--- src/rtl/dump_pkg.sv ---
// -----------------------------------------------------------------------------
// dump_pkg
//
// Shared definitions for the memory dump engine and whatever top level muxes
// the data-memory bus between the CPU and the dump engine.
//
// Contents:
//   ENC_*     : raw 3-bit state encodings, usable by logic outside the engine
//   state_t   : dump engine FSM state type built on those encodings
//   nbytes()  : number of UART bytes needed to carry one data-memory word
// -----------------------------------------------------------------------------
package dump_pkg;

    localparam logic [2:0] ENC_IDLE = 3'd0;
    localparam logic [2:0] ENC_READ = 3'd1;
    localparam logic [2:0] ENC_SEND = 3'd2;
    localparam logic [2:0] ENC_WAIT = 3'd3;
    localparam logic [2:0] ENC_NEXT = 3'd4;
    localparam logic [2:0] ENC_FIN  = 3'd5;

    typedef enum logic [2:0] {
        S_IDLE = ENC_IDLE,
        S_READ = ENC_READ,
        S_SEND = ENC_SEND,
        S_WAIT = ENC_WAIT,
        S_NEXT = ENC_NEXT,
        S_FIN  = ENC_FIN
    } state_t;

    // Bytes per memory word, rounding a partial top byte up to a full byte.
    function automatic int nbytes(input int word_bits);
        return (word_bits + 7) / 8;
    endfunction

endpackage

--- src/rtl/mem_dump_unit_if.sv ---
// -----------------------------------------------------------------------------
// mem_dump_unit_if
//
// Bundles the two buses the dump engine talks to: the combinational read port
// of the data memory and the byte handshake of the UART transmitter.
//
// Signals:
//   Mem_Rd    : read strobe to data memory
//   Mem_Addr  : read address to data memory
//   Mem_Data  : data-memory read output, valid combinationally while Mem_Rd=1
//   Tx_Data   : byte presented to the UART
//   Tx_Start  : one-cycle request to send Tx_Data
//   Tx_Done   : UART finished the current byte
//
// Modports:
//   master : the dump engine side
//   slave  : the memory/UART side
// -----------------------------------------------------------------------------
interface mem_dump_unit_if #(
    parameter int addr_bus  = 11,
    parameter int data_size = 16
);
    logic                 Mem_Rd;
    logic [addr_bus-1:0]  Mem_Addr;
    logic [data_size-1:0] Mem_Data;
    logic [7:0]           Tx_Data;
    logic                 Tx_Start;
    logic                 Tx_Done;

    modport master (
        output Mem_Rd, Mem_Addr, Tx_Data, Tx_Start,
        input  Mem_Data, Tx_Done
    );

    modport slave (
        input  Mem_Rd, Mem_Addr, Tx_Data, Tx_Start,
        output Mem_Data, Tx_Done
    );
endinterface

--- src/rtl/mem_dump_unit.sv ---
// -----------------------------------------------------------------------------
// mem_dump_unit
//
// Read-only debug engine. On Start it walks Count words of data memory from
// Base_Addr (wrapping modulo 2**addr_bus), reads each word through the
// memory's combinational read port and streams it MSB byte first to the UART
// using a Tx_Start / Tx_Done byte handshake. Busy tells the top level to give
// the data-memory read port to this block. The block never writes memory.
//
// Ports:
//   Clk        : clock, rising edge
//   Reset      : asynchronous, active-high
//   Start      : begin a dump; only looked at while idle
//   Base_Addr  : first word address, captured when Start is accepted
//   Count      : number of words (0 .. 2**addr_bus), captured with Start
//   Busy       : dump in progress, memory read port owned by this block
//   Done       : one-cycle pulse at the end of a dump
//   bus        : memory read port + UART handshake (master side)
// -----------------------------------------------------------------------------
module mem_dump_unit
    import dump_pkg::*;
#(
    parameter int addr_bus  = 11,
    parameter int data_size = 16
) (
    input  logic                Clk,
    input  logic                Reset,
    input  logic                Start,
    input  logic [addr_bus-1:0] Base_Addr,
    input  logic [addr_bus:0]   Count,
    output logic                Busy,
    output logic                Done,
    mem_dump_unit_if.master     bus
);

    localparam int NB    = nbytes(data_size);
    localparam int SH_W  = NB * 8;
    localparam int IDX_W = $clog2(NB + 1);

    localparam logic [addr_bus-1:0] ADDR_ONE = addr_bus'(1);
    localparam logic [addr_bus:0]   CNT_ONE  = (addr_bus + 1)'(1);
    localparam logic [IDX_W-1:0]    IDX_ONE  = IDX_W'(1);

    state_t               state;
    logic [addr_bus-1:0]  addr_q;      // current word address, doubles as Mem_Addr
    logic [addr_bus:0]    remaining;   // words still to be sent, incl. current one
    logic [SH_W-1:0]      shift_q;     // current word, next byte to send on top
    logic [IDX_W-1:0]     byte_idx;    // bytes of the current word already sent
    logic [7:0]           tx_data_q;
    logic                 tx_start_q;
    logic                 mem_rd_q;
    logic                 busy_q;
    logic                 done_q;

    logic [SH_W-1:0]      word_ext;
    logic [SH_W-1:0]      shifted;
    logic [IDX_W-1:0]     next_idx;
    logic [addr_bus:0]    remaining_dec;

    // NOTE: every signal here is assigned on every evaluation with no
    // conditional path, so the block stays purely combinational (no latch).
    always_comb begin
        word_ext      = SH_W'(bus.Mem_Data);   // zero-pads a partial top byte
        shifted       = shift_q << 8;
        next_idx      = byte_idx + IDX_ONE;
        remaining_dec = remaining - CNT_ONE;
    end

    // All outputs are registered: each one is set on the edge that enters the
    // state in which it must be active, so it is valid for that whole state.
    // NOTE: state is updated with non-blocking assignments so every register
    // in this block sees the pre-edge values of the others.
    always_ff @(posedge Clk or posedge Reset) begin
        if (Reset) begin
            state      <= S_IDLE;
            addr_q     <= '0;
            remaining  <= '0;
            shift_q    <= '0;
            byte_idx   <= '0;
            tx_data_q  <= '0;
            tx_start_q <= 1'b0;
            mem_rd_q   <= 1'b0;
            busy_q     <= 1'b0;
            done_q     <= 1'b0;
        end else begin
            // Single-cycle strobes fall back to 0 unless re-asserted below.
            tx_start_q <= 1'b0;
            mem_rd_q   <= 1'b0;
            done_q     <= 1'b0;

            case (state)
                S_IDLE: begin
                    if (Start) begin
                        busy_q <= 1'b1;
                        if (Count != '0) begin
                            addr_q    <= Base_Addr;
                            remaining <= Count;
                            mem_rd_q  <= 1'b1;
                            state     <= S_READ;
                        end else begin
                            // Empty dump: no memory access, no bytes.
                            done_q <= 1'b1;
                            state  <= S_FIN;
                        end
                    end
                end

                S_READ: begin
                    // Memory data is valid this cycle; the first byte is
                    // taken straight from it so SEND can start next cycle.
                    shift_q    <= word_ext;
                    byte_idx   <= '0;
                    tx_data_q  <= word_ext[SH_W-1 -: 8];
                    tx_start_q <= 1'b1;
                    state      <= S_SEND;
                end

                S_SEND: begin
                    state <= S_WAIT;
                end

                S_WAIT: begin
                    // Tx_Done only counts here; in any other state it is
                    // either stale (after reset) or spurious.
                    if (bus.Tx_Done) begin
                        shift_q  <= shifted;
                        byte_idx <= next_idx;
                        if (int'(next_idx) < NB) begin
                            tx_data_q  <= shifted[SH_W-1 -: 8];
                            tx_start_q <= 1'b1;
                            state      <= S_SEND;
                        end else begin
                            state <= S_NEXT;
                        end
                    end
                end

                S_NEXT: begin
                    remaining <= remaining_dec;
                    if (remaining_dec == '0) begin
                        done_q <= 1'b1;
                        state  <= S_FIN;
                    end else begin
                        // Natural overflow of addr_q gives the wrap to 0.
                        addr_q   <= addr_q + ADDR_ONE;
                        mem_rd_q <= 1'b1;
                        state    <= S_READ;
                    end
                end

                S_FIN: begin
                    busy_q <= 1'b0;
                    state  <= S_IDLE;
                end

                default: begin
                    busy_q <= 1'b0;
                    state  <= S_IDLE;
                end
            endcase
        end
    end

    assign bus.Mem_Rd   = mem_rd_q;
    assign bus.Mem_Addr = addr_q;
    assign bus.Tx_Data  = tx_data_q;
    assign bus.Tx_Start = tx_start_q;
    assign Busy         = busy_q;
    assign Done         = done_q;

endmodule

--- src/flat_wrapper.sv ---
// flat-port wrapper written by rule: the top's interface ports become plain ports
module mem_dump_unit_flat import dump_pkg::*;
#(
    parameter int addr_bus  = 11,
    parameter int data_size = 16
)
  (Clk, Reset, Start, Base_Addr, Count, Busy, Done, bus_Mem_Rd, bus_Mem_Addr, bus_Tx_Data, bus_Tx_Start, bus_Mem_Data, bus_Tx_Done);
  mem_dump_unit_if #(.addr_bus(addr_bus), .data_size(data_size)) bus_i ();
  input  logic Clk;
  input  logic Reset;
  input  logic Start;
  input  logic [addr_bus-1:0] Base_Addr;
  input  logic [addr_bus:0] Count;
  output logic Busy;
  output logic Done;
  output wire logic [$bits(bus_i.Mem_Rd)-1:0] bus_Mem_Rd;
  output wire logic [$bits(bus_i.Mem_Addr)-1:0] bus_Mem_Addr;
  output wire logic [$bits(bus_i.Tx_Data)-1:0] bus_Tx_Data;
  output wire logic [$bits(bus_i.Tx_Start)-1:0] bus_Tx_Start;
  input wire logic [$bits(bus_i.Mem_Data)-1:0] bus_Mem_Data;
  input wire logic [$bits(bus_i.Tx_Done)-1:0] bus_Tx_Done;
  assign bus_Mem_Rd = bus_i.Mem_Rd;
  assign bus_Mem_Addr = bus_i.Mem_Addr;
  assign bus_Tx_Data = bus_i.Tx_Data;
  assign bus_Tx_Start = bus_i.Tx_Start;
  assign bus_i.Mem_Data = bus_Mem_Data;
  assign bus_i.Tx_Done = bus_Tx_Done;
  mem_dump_unit #(.addr_bus(addr_bus), .data_size(data_size)) u_core (.Clk(Clk), .Reset(Reset), .Start(Start), .Base_Addr(Base_Addr), .Count(Count), .Busy(Busy), .Done(Done), .bus(bus_i));
endmodule
--- config.mk ---
export PLATFORM = asap7
export DESIGN_NAME = mem_dump_unit_flat
export DESIGN_NICKNAME = d
export VERILOG_FILES = /design/src/rtl/dump_pkg.sv /design/src/rtl/mem_dump_unit_if.sv /design/src/rtl/mem_dump_unit.sv /design/src/flat_wrapper.sv
export SDC_FILE = /design/constraint.sdc
export NUM_CORES = 1
export LEC_CHECK = 0
export BUFFER_PORTS_ARGS = -buffer_cell BUFx2_ASAP7_75t_R
export CORE_UTILIZATION = 51
export CORNER = TC
export DETAILED_ROUTE_END_ITERATION = 8
export MAX_ROUTING_LAYER = M5
export PLACE_DENSITY = 0.79
export SLEW_MARGIN = 20
export SYNTH_ARGS = -nofsm -noshare
export SYNTH_HDL_FRONTEND = slang
export SYNTH_SLANG_ARGS = --single-unit
--- constraint.sdc ---
# times in ps, capacitances in fF
create_clock -name Clk -period 279 [get_ports Clk]
set_input_delay 55.8 -clock Clk [delete_from_list [all_inputs] [get_ports Clk]]
set_output_delay 55.8 -clock Clk [all_outputs]
set_load 2 [all_outputs]
# Word level (Yosys, flattened, before mapping)
# Index checks and enable logic that the tools add are counted.
# Widths: inputs -> output; s select.
# totals
latch_bits,0
memories,0
ff_bits,48
out_inout_bits,23
input_bits,43
rom_bits,0
mem_bits_rw,0
elab_cells,69
# classes
n_eq_ne,9
order_cmp,1
bitwise_logic,1
addsub,3
n_reduce_logical,12
div_mod_pow,0
shift,0
muxes,33
n_mul,0
# ops
cell,count
$mux 11,3
$pmux 8 s2,2
$mux 12,2
$mux 8,3
$pmux 12 s2,1
$pmux 11 s2,1
$mux 3,5
$pmux 3 s5,1
$logic_not 12->1,1
$reduce_bool 12->1,1
$sub 12x1->12 const B,1
$add 11x1->11 const B,1
$mux 1,9
$pmux 1 s2,4
$eq 3x2->1 const B,2
$ne 2x2->1 const B,3
$reduce_and 2->1,3
$reduce_and 3->1,2
$ne 2x1->1 const B,2
$pmux 2 s2,1
$reduce_and 4->1,1
$reduce_bool 2->1,2
$reduce_or 4->1,1
$eq 3x1->1 const B,1
other kinds (6),6

# Logic depth before layout (Yosys ltp)
# Gate-level depths: netlist (run 1).
# logic_depth
depth_word,5
mapped_depth,8
ltp_nobuf,7

# Worst setup path after synthesis (run 1)
# No wires, ideal clock.
# synth_timing
path_kind,reg2reg
from,register u_core.remaining[0]
to,"register u_core.addr_q[10], in the netlist u_core.bus.Mem_Addr[10]"
t_arrival_ps,265.2
setup_ps,27.8
period_less_slack_ps,293.0
slack_ps,-14.0
n_path_buf,0
required_ps,251.2
stages_incl_launch_ff,6
cell_sequence,DFFASRHQNx1 > AND4x2 > AND4x2 > XNOR2x2 > OA211x2 > OAI22x1
# synth_via
elab_chain_cells,4
# synth_rtl
item,line_no,rtl
"start, declared",mem_dump_unit.sv:46,logic [addr_bus:0] remaining;
"start signal, assigned",mem_dump_unit.sv:97,remaining <= Count;
"start signal, assigned",mem_dump_unit.sv:139,remaining <= remaining_dec;
$sub 12x1->12,mem_dump_unit.sv:66,remaining_dec = remaining - CNT_ONE;
$logic_not 12->1,mem_dump_unit.sv:140,if (remaining_dec == '0) begin
$ne 2x2->1 (no line),--,
$reduce_and 4->1 (no line),--,
"end signal, assigned",mem_dump_unit.sv:96,addr_q <= Base_Addr;
"end signal, assigned",mem_dump_unit.sv:145,addr_q <= addr_q + ADDR_ONE;
"end, declared",mem_dump_unit.sv:45,logic [addr_bus-1:0] addr_q;
# Every way passes these cells.
# A chain may end at the register's enable or synchronous reset.

# Final worst setup path (run 1)
# layout_timing
from,register u_core.remaining[3]
to,register u_core.remaining[11]
# layout_via
elab_chain_cells,2
# layout_rtl
item,line_no,rtl
$sub 12x1->12,mem_dump_unit.sv:66,
$pmux 12 s2,mem_dump_unit.sv:91,case (state)
# Every way passes these cells.

==> flow_summary.yaml, run 1 <==
critical_path:
  regToRegStartpoint: "u_core.remaining[3]$_DFFE_PP0P_"
  r2r-end: "u_core.remaining[11]$_DFFE_PP0P_"
  ff2ff_setup_slack_ps: -10
  reg2regPathDepth: 6
  worstPathCellList: "AND4x2, AND4x2, BUFx3, AND3x1, AO32x1, AO21x1"
  crit_buf_inv: 1
  crit_fanout: 4
  setup.worst_path.start_class: "register"
  critPathKind: "reg2reg"
  path_delay_family: "simple AND/OR/NAND/NOR gates"
  cpPeakStageDelay_ps: 81
  cpMaxStageDelayCell: "DFFASRHQNx1"
  crit_required_ps: 322
  cp.arrival_ps: 332
  crit_path_end_kind: "register"
  path_common_cell: "AND4x2"
synthesis:
  avgSynthCellArea_um2: 0.141
  syn_inst: 306
  netlist_area_um2: 43.3
  ys.flop_type: "DFFASRHQNx1"
  synthArstFlopShare_pct: 100
  seq_area_frac_synth_pct: 42.1
  ys_ff_latch: 48
  synth_cell_types: 42
  yosysWarningCount: 1
floorplan:
  core_region_area_um2: 81.8
  fp.dieW_um: 11.2
  dieArea_um2: 126
  rows: 33
  start_util_pct: 52.9
  ios: 66
  die_h_um: 11.2
hold_path:
  min-delay-start: "bus_Mem_Data[2]"
  hold_class: "in2reg"
  hold_end: "u_core.shift_q[2]$_DFFE_PP0P_"
  hold_depth: 2
clock_network:
  clk_pin_slew_ps: 48
  cts_buffer_depth: 2
  clock_latency_ps: 58
  clkSinkCount: 48
  h-tree-depth: 2
  cts_tree: "done"
  cts_buffers: 5
  root_buffer: "BUFx2"
route:
  route.detailed.drc: 0
  m3_length_um: 467
  routed_wl_um: 950
  vias: 3553
  routed-wl-m4_um: 118
  drtIter0Drc: 170
  first_pass_iters: 4
  antenna_left: 0
  viasPerCell: 6.69
  wl_m2_um: 326
  wl_per_cell_um: 1.79
layout:
  antenna_cells: 0
  fin_area_um2: 56.7
  area_growth_syn_to_layout_pct: 31.0
  final_nets: 507
  layout_commonest_cell: "BUFx2"
  multi_input_area_um2: 21.7
  final_layout_size_suffix_gt1_share_pct: 41.9
  fill_cells: 457
  regArea_um2: 18.2
  final_cell_mix: "70 x BUFx2, 49 x INVx1, 48 x DFFASRHQNx1, 48 x TIEHIx1, 46 x BUFx3"
pwr:
  switching_share_pct: 40.3
  leakagePower_nw: 42.1
  seq_power_share_pct: 36.3
  clock_power_share_pct: 8.2
  power_density_nw_per_um2: 20600
  p_comb_share_pct: 55.5
  total_power_mw: 1.17
  ir_drop_mv: 6.24
  switching_power_mw: 0.470
  p_int_mw: 0.696
sta:
  setup_violations: 8
  drv_slew: 0
  slew_headroom_pct: 64.6
  fin_crit_ps: 289
  hold_viol_final: 0
  worst_slew_pin_slew_ps: 113
  post-route-period-util_pct: 104
  clock_skew_ps: 6.61
  rsz0062_at_grt: "true"
  post-route-worst-setup-slack_ps: -10.1
  max_freq_ghz: 3.46
outcome:
  outcome: "complete, but fails checks"
  violations: "setup timing"
placement:
  post_dp_cell_area_um2: 54.9
  hpwl_um: 740
  port_buffers: 65
  gp_congestion: 0.582
global_routing:
  grt_pass1_vias: 3343
  gr-total-overflow: 0
  grt_max_degree: 26
  grt_usage_pct: 12.1
  grt_pass1_wl_um: 1530
job:
  maxCapViolCount: 0
==> power groups by stage <==
| stage | logic (mW) | registers, mW | clock network, mW |
|---|---|---|---|
| floorplan | 0.451 | 0.428 | 0 |
| global placement | 0.613 | 0.429 | 0 |
| detailed placement | 0.621 | 0.432 | 0 |
| CTS | 0.638 | 0.421 | 0.0967 |
| global route | 0.679 | 0.431 | 0.102 |
| finish | 0.647 | 0.423 | 0.0955 |
==> flip-flops by register name, indices dropped and copies added (netlist names) <==
name	flops
u_core.Busy	1
u_core.Done	1
u_core.bus.Mem_Addr	11
u_core.bus.Mem_Rd	1
u_core.bus.Tx_Data	8
u_core.bus.Tx_Start	1
u_core.byte_idx	2
u_core.remaining	12
u_core.shift_q	8
u_core.state	3
==> through the flow <==
step           setup slack (ps)  hold WS (ps)  std cells  util [%]  TNS (ps)
2_1_floorplan             -13.5          55.3        353         -      -116
3_3_place_gp              -5.82          57.8        515      67.1     -8.28
3_5_place_dp              -6.48          58.3        515      67.1     -17.7
4_1_cts                   -6.99          6.36        527      68.5     -9.14
5_1_grt                   -15.0          3.82        531      69.3      -116
6_report                  -10.1          7.75        531      69.3     -55.6
==> worst max path at each step <==
| stage | end | startpoint | slack, ps | depth (start not counted) |
|---|---|---|---|---|
| 2_1_floorplan | u_core.bus.Mem_Addr[10]$_DFFE_PP0P_ | u_core.remaining[0]$_DFFE_PP0P_ | -13 | 5 |
| 3_3_place_gp | u_core.bus.Mem_Addr[10]$_DFFE_PP0P_ | Count[0] | -6 | 6 |
| 3_5_place_dp | u_core.bus.Mem_Addr[10]$_DFFE_PP0P_ | u_core.remaining[3]$_DFFE_PP0P_ | -6 | 5 |
| 4_1_cts | u_core.bus.Mem_Addr[10]$_DFFE_PP0P_ | u_core.remaining[1]$_DFFE_PP0P_ | -7 | 5 |
| 5_1_grt | u_core.remaining[11]$_DFFE_PP0P_ | u_core.remaining[3]$_DFFE_PP0P_ | -15 | 6 |
| 6_report | u_core.remaining[11]$_DFFE_PP0P_ | u_core.remaining[3]$_DFFE_PP0P_ | -10 | 6 |
==> synth_stat cells, drive strengths merged (3+ instances only) <==
| cell | number | area share (%) |
|---|---|---|
| OA22 | 10 | 3.4 |
| AO32 | 4 | 1.1 |
| AO22 | 8 | 2.4 |
| XNOR2 | 3 | 1.1 |
| BUF | 16 | 3.5 |
| AND3 | 12 | 2.4 |
| OR5 | 3 | 0.81 |
| AOI22 | 3 | 1.0 |
| INV | 52 | 5.4 |
| OR3 | 12 | 2.4 |
| AO21 | 18 | 3.7 |
| AND4 | 6 | 1.5 |
| AOI211 | 3 | 1.2 |
| OA21 | 13 | 3.1 |
| OAI21 | 10 | 2.7 |
| AND2 | 6 | 1.3 |
| AOI21 | 14 | 3.8 |
| DFFASRHQN | 48 | 42 |
| OR2 | 5 | 1.0 |
| OA211 | 19 | 5.1 |
| AND5 | 3 | 1.2 |
| NAND2 | 20 | 4.0 |
| OR4 | 6 | 1.4 |
==> cell families after synthesis <==
logic type	share of synthesized area [%]
AOI/OAI and AO/OA	29.4
xor gates and xnor gates	1.92
buffers and inverters	8.90
DFF	42.1
other	0.101
and+or+nand+nor	17.7
==> cell type report <==
class	count	share of cell area [%]
Sequential cell	48	32.1
Multi-Input combinational cell	191	38.2
Inverter	52	4.14
Clock inverter	3	0.489
Timing Repair Buffer	118	17.3
Clock buffer	5	0.643
Tie cell	48	3.71
Tap cell	66	3.40
==> per-layer routing <==
| layer | GRT usage [%] | share of wire [%] | vias up |
|---|---|---|---|
| M4 | 2.29 | 12 | 49 |
| M5 | 2.55 | 4.0 | 0 |
| M7 | - | 0 | - |
| M1 | - | - | 1349 |
| M6 | - | 0 | 0 |
| M2 | 21.6 | 34 | 1881 |
| M3 | 18.8 | 49 | 274 |
==> what timing repair did <==
item,in CTS,in global routing
endpoints found under the setup margin,13,15
hold buffers,0,0
resized for setup,1,2
setup buffers,4,2
pin swaps,2,12
gates cloned,0,2
(Power assumes the default switching activity.)
==> run 2, diff against run 1 <==
ABC_AREA = 1   (was default)
PLACE_DENSITY = 0.78   (was 0.79)
==> flow_summary.yaml, run 2 <==
sta:
  worst_slew_pin_slew_ps: 115
  drv_slew: 0
  post-route-period-util_pct: 109
  setup_violations: 12
  hold_viol_final: 0
  post-route-worst-setup-slack_ps: -25.8
  max_freq_ghz: 3.28
  clock_skew_ps: 6.22
  slew_headroom_pct: 64.0
  rsz0062_at_grt: "true"
  hold_ws_ps: 11.6
  fin_crit_ps: 305
  setup_tns_ps: -228
pwr:
  leakagePower_nw: 43.5
  seq_power_share_pct: 28.2
  switching_share_pct: 44.9
  switching_power_mw: 0.634
  power_density_nw_per_um2: 23400
  clock_power_share_pct: 6.8
  total_power_mw: 1.41
  ir_drop_mv: 7.58
  p_comb_share_pct: 65.0
  p_int_mw: 0.778
placement:
  port_buffers: 65
  hpwl_um: 721
  gp_congestion: 0.605
  placed_cells: 561
synthesis:
  synth.most_common_cell: "INVx1"
  seq_area_frac_synth_pct: 39.3
  synthTopCellsByCount: "58 x INVx1, 48 x DFFASRHQNx1, 43 x NOR2x1, 36 x AO21x1, 24 x NAND2x1"
  yosysTopAreaCellShare_pct: 39.3
  ys.flop_type: "DFFASRHQNx1"
  ys_top_cells_by_area: "DFFASRHQNx1 39%, NOR2x1 8.1%, AO21x1 6.8%, INVx1 5.5%, OAI21x1 4.8%"
  synth_xor_area_share_pct: 3.46
  yosysWarningCount: 1
  synth_comb_area_leader: "simple AND/OR/NAND/NOR gates"
  synth_cell_types: 38
  syn_inst: 351
  synth-compound-area-share_pct: 21.5
  ys_ff_latch: 48
  synth_fa_ha_area_share_pct: 0
  synthArstFlopShare_pct: 100
  synth-simple-area-share_pct: 25.9
  synth.largest_area_cell: "DFFASRHQNx1"
  netlist_area_um2: 46.3
  avgSynthCellArea_um2: 0.132
layout:
  final_cell_mix: "70 x BUFx2, 55 x INVx1, 48 x DFFASRHQNx1, 48 x TIEHIx1, 44 x BUFx3"
  final_layout_size_suffix_gt1_share_pct: 36.4
  largest_reg_flops: 12
  final_nets: 553
  finalNonFillerCells: 579
  antenna_cells: 0
  layout_commonest_cell: "BUFx2"
  area_growth_syn_to_layout_pct: 30.6
  regMostFlops: "u_core.remaining"
  final_util_pct: 69.7
route:
  route.detailed.drc: 0
  first_pass_iters: 4
  wl_per_cell_um: 1.61
  drtIter0Drc: 70
  routed_wl_um: 932
  vias: 3581
  viasPerCell: 6.18
  antenna_left: 0
clock_network:
  cts_buffers: 5
  holdBufCountCts: 0
  clock_latency_ps: 60
  cts_tree: "done"
  clk_pin_slew_ps: 48
  h-tree-depth: 2
  cts_buffer_depth: 2
  clkSinkCount: 48
  root_buffer: "BUFx2"
outcome:
  outcome: "complete, but fails checks"
  violations: "setup timing"
job:
  maxCapViolCount: 0
floorplan:
  start_util_pct: 53.4
  die_h_um: 11.5
  fp.dieW_um: 11.5
  dieArea_um2: 133
  rows: 34
  ios: 66
  core_region_area_um2: 86.8
hold_path:
  hold_class: "in2async"
critical_path:
  critPathKind: "reg2reg"
  cp.arrival_ps: 346
  crit_required_ps: 320
  crit_fanout: 5
  crit_path_end_kind: "register"
  setup.worst_path.start_class: "register"
global_routing:
  grt_max_degree: 26
  grt_pass1_wl_um: 1550
  grt_pass1_vias: 3548
  gr-total-overflow: 0
  grt_usage_pct: 11.4
==> run 2: worst paths after layout <==
path / startpoint / endpoint / slack [ps] / cells past startpoint
setup / recovery: u_core.remaining[3]$_DFFE_PP0P_ / u_core.bus.Mem_Addr[4]$_DFFE_PP0P_ / -26 / 11
hold / removal: Reset / u_core.byte_idx[0]$_DFFE_PP0P_ / 12 / 2
setup reg to reg: u_core.remaining[3]$_DFFE_PP0P_ / u_core.bus.Mem_Addr[4]$_DFFE_PP0P_ / -26 / 11
hold reg to reg: u_core.byte_idx[1]$_DFFE_PP0P_ / u_core.byte_idx[1]$_DFFE_PP0P_ / 60 / 1
max in group asynchronous: Reset / u_core.bus.Tx_Data[0]$_DFFE_PP0P_ / 184 / 3
min in group Clk: bus_Mem_Data[5] / u_core.shift_q[5]$_DFFE_PP0P_ / 12 / 2
==> run 2: kinds of logic (layout without fill, tap and decap cells) <==
family / count (synthesis) / in the layout
and+or+nand+nor: 119 / 119
DFF: 48 / 48
xor gates and xnor gates: 10 / 10
AOI/OAI and AO/OA: 94 / 94
other: 1 / 48
buffers and inverters: 79 / 192
==> run 2: cell type report <==
type,count,area [µm²]
tap,68,1.98
clock inverter,3,0.277
sequential,48,18.2
inverter,65,3.22
tie,48,2.10
clock buffer,5,0.365
timing repair buffer,118,9.96
timing repair inverter,1,0.0875
multi-input combinational,223,24.3
fill,498,26.3
==> run 2: repair_timing <==
item / CTS / global route
setup buffers: 3 / 4
resized for setup: 6 / 11
pin swaps: 1 / 1
hold endpoints to repair: 0 / 0
gates cloned: 2 / 1
endpoints found under the setup margin: 13 / 22
==> run 2: worst max-delay path, stage by stage (launching register included) <==
cell and delay [ps]:
DFFASRHQNx1 74, NAND2x1 27, NOR2x2 25, AND2x4 28, INVx3 9, NOR2x2 11, NOR2x2 12, NAND2x1 10
OAI21x1 27, BUFx10 35, NAND2x1 14, OAI21x1 10
==> run 2: stage by stage <==
stage | setup slack, ps | instance area, µm²
6_report | -25.8 | 60.5
5_1_grt | -35.4 | 60.5
4_1_cts | -22.3 | 59.5
3_5_place_dp | -20.5 | 58.3
3_3_place_gp | -12.3 | 58.3
2_1_floorplan | -21.9 | 48.7
==> run 2: routing by layer <==
metal,wire length (µm),part of all wire (%),global-route usage (%),up-vias
M1,-,-,-,1399
M2,333,36,19.3,1922
M3,475,51,17.9,204
M4,74,7.9,2.06,56
M5,50,5.4,3.40,0
M6,0,0,-,0
M7,0,0,-,-
==> run 2: power by group through the flow <==
stage / logic (mW) / registers, mW / clock network (mW)
2_1_floorplan: 0.649 / 0.422 / 0
3_3_place_gp: 0.846 / 0.402 / 0
3_5_place_dp: 0.859 / 0.404 / 0
4_1_cts: 0.882 / 0.397 / 0.0971
5_1_grt: 0.961 / 0.404 / 0.102
6_report: 0.918 / 0.398 / 0.0965
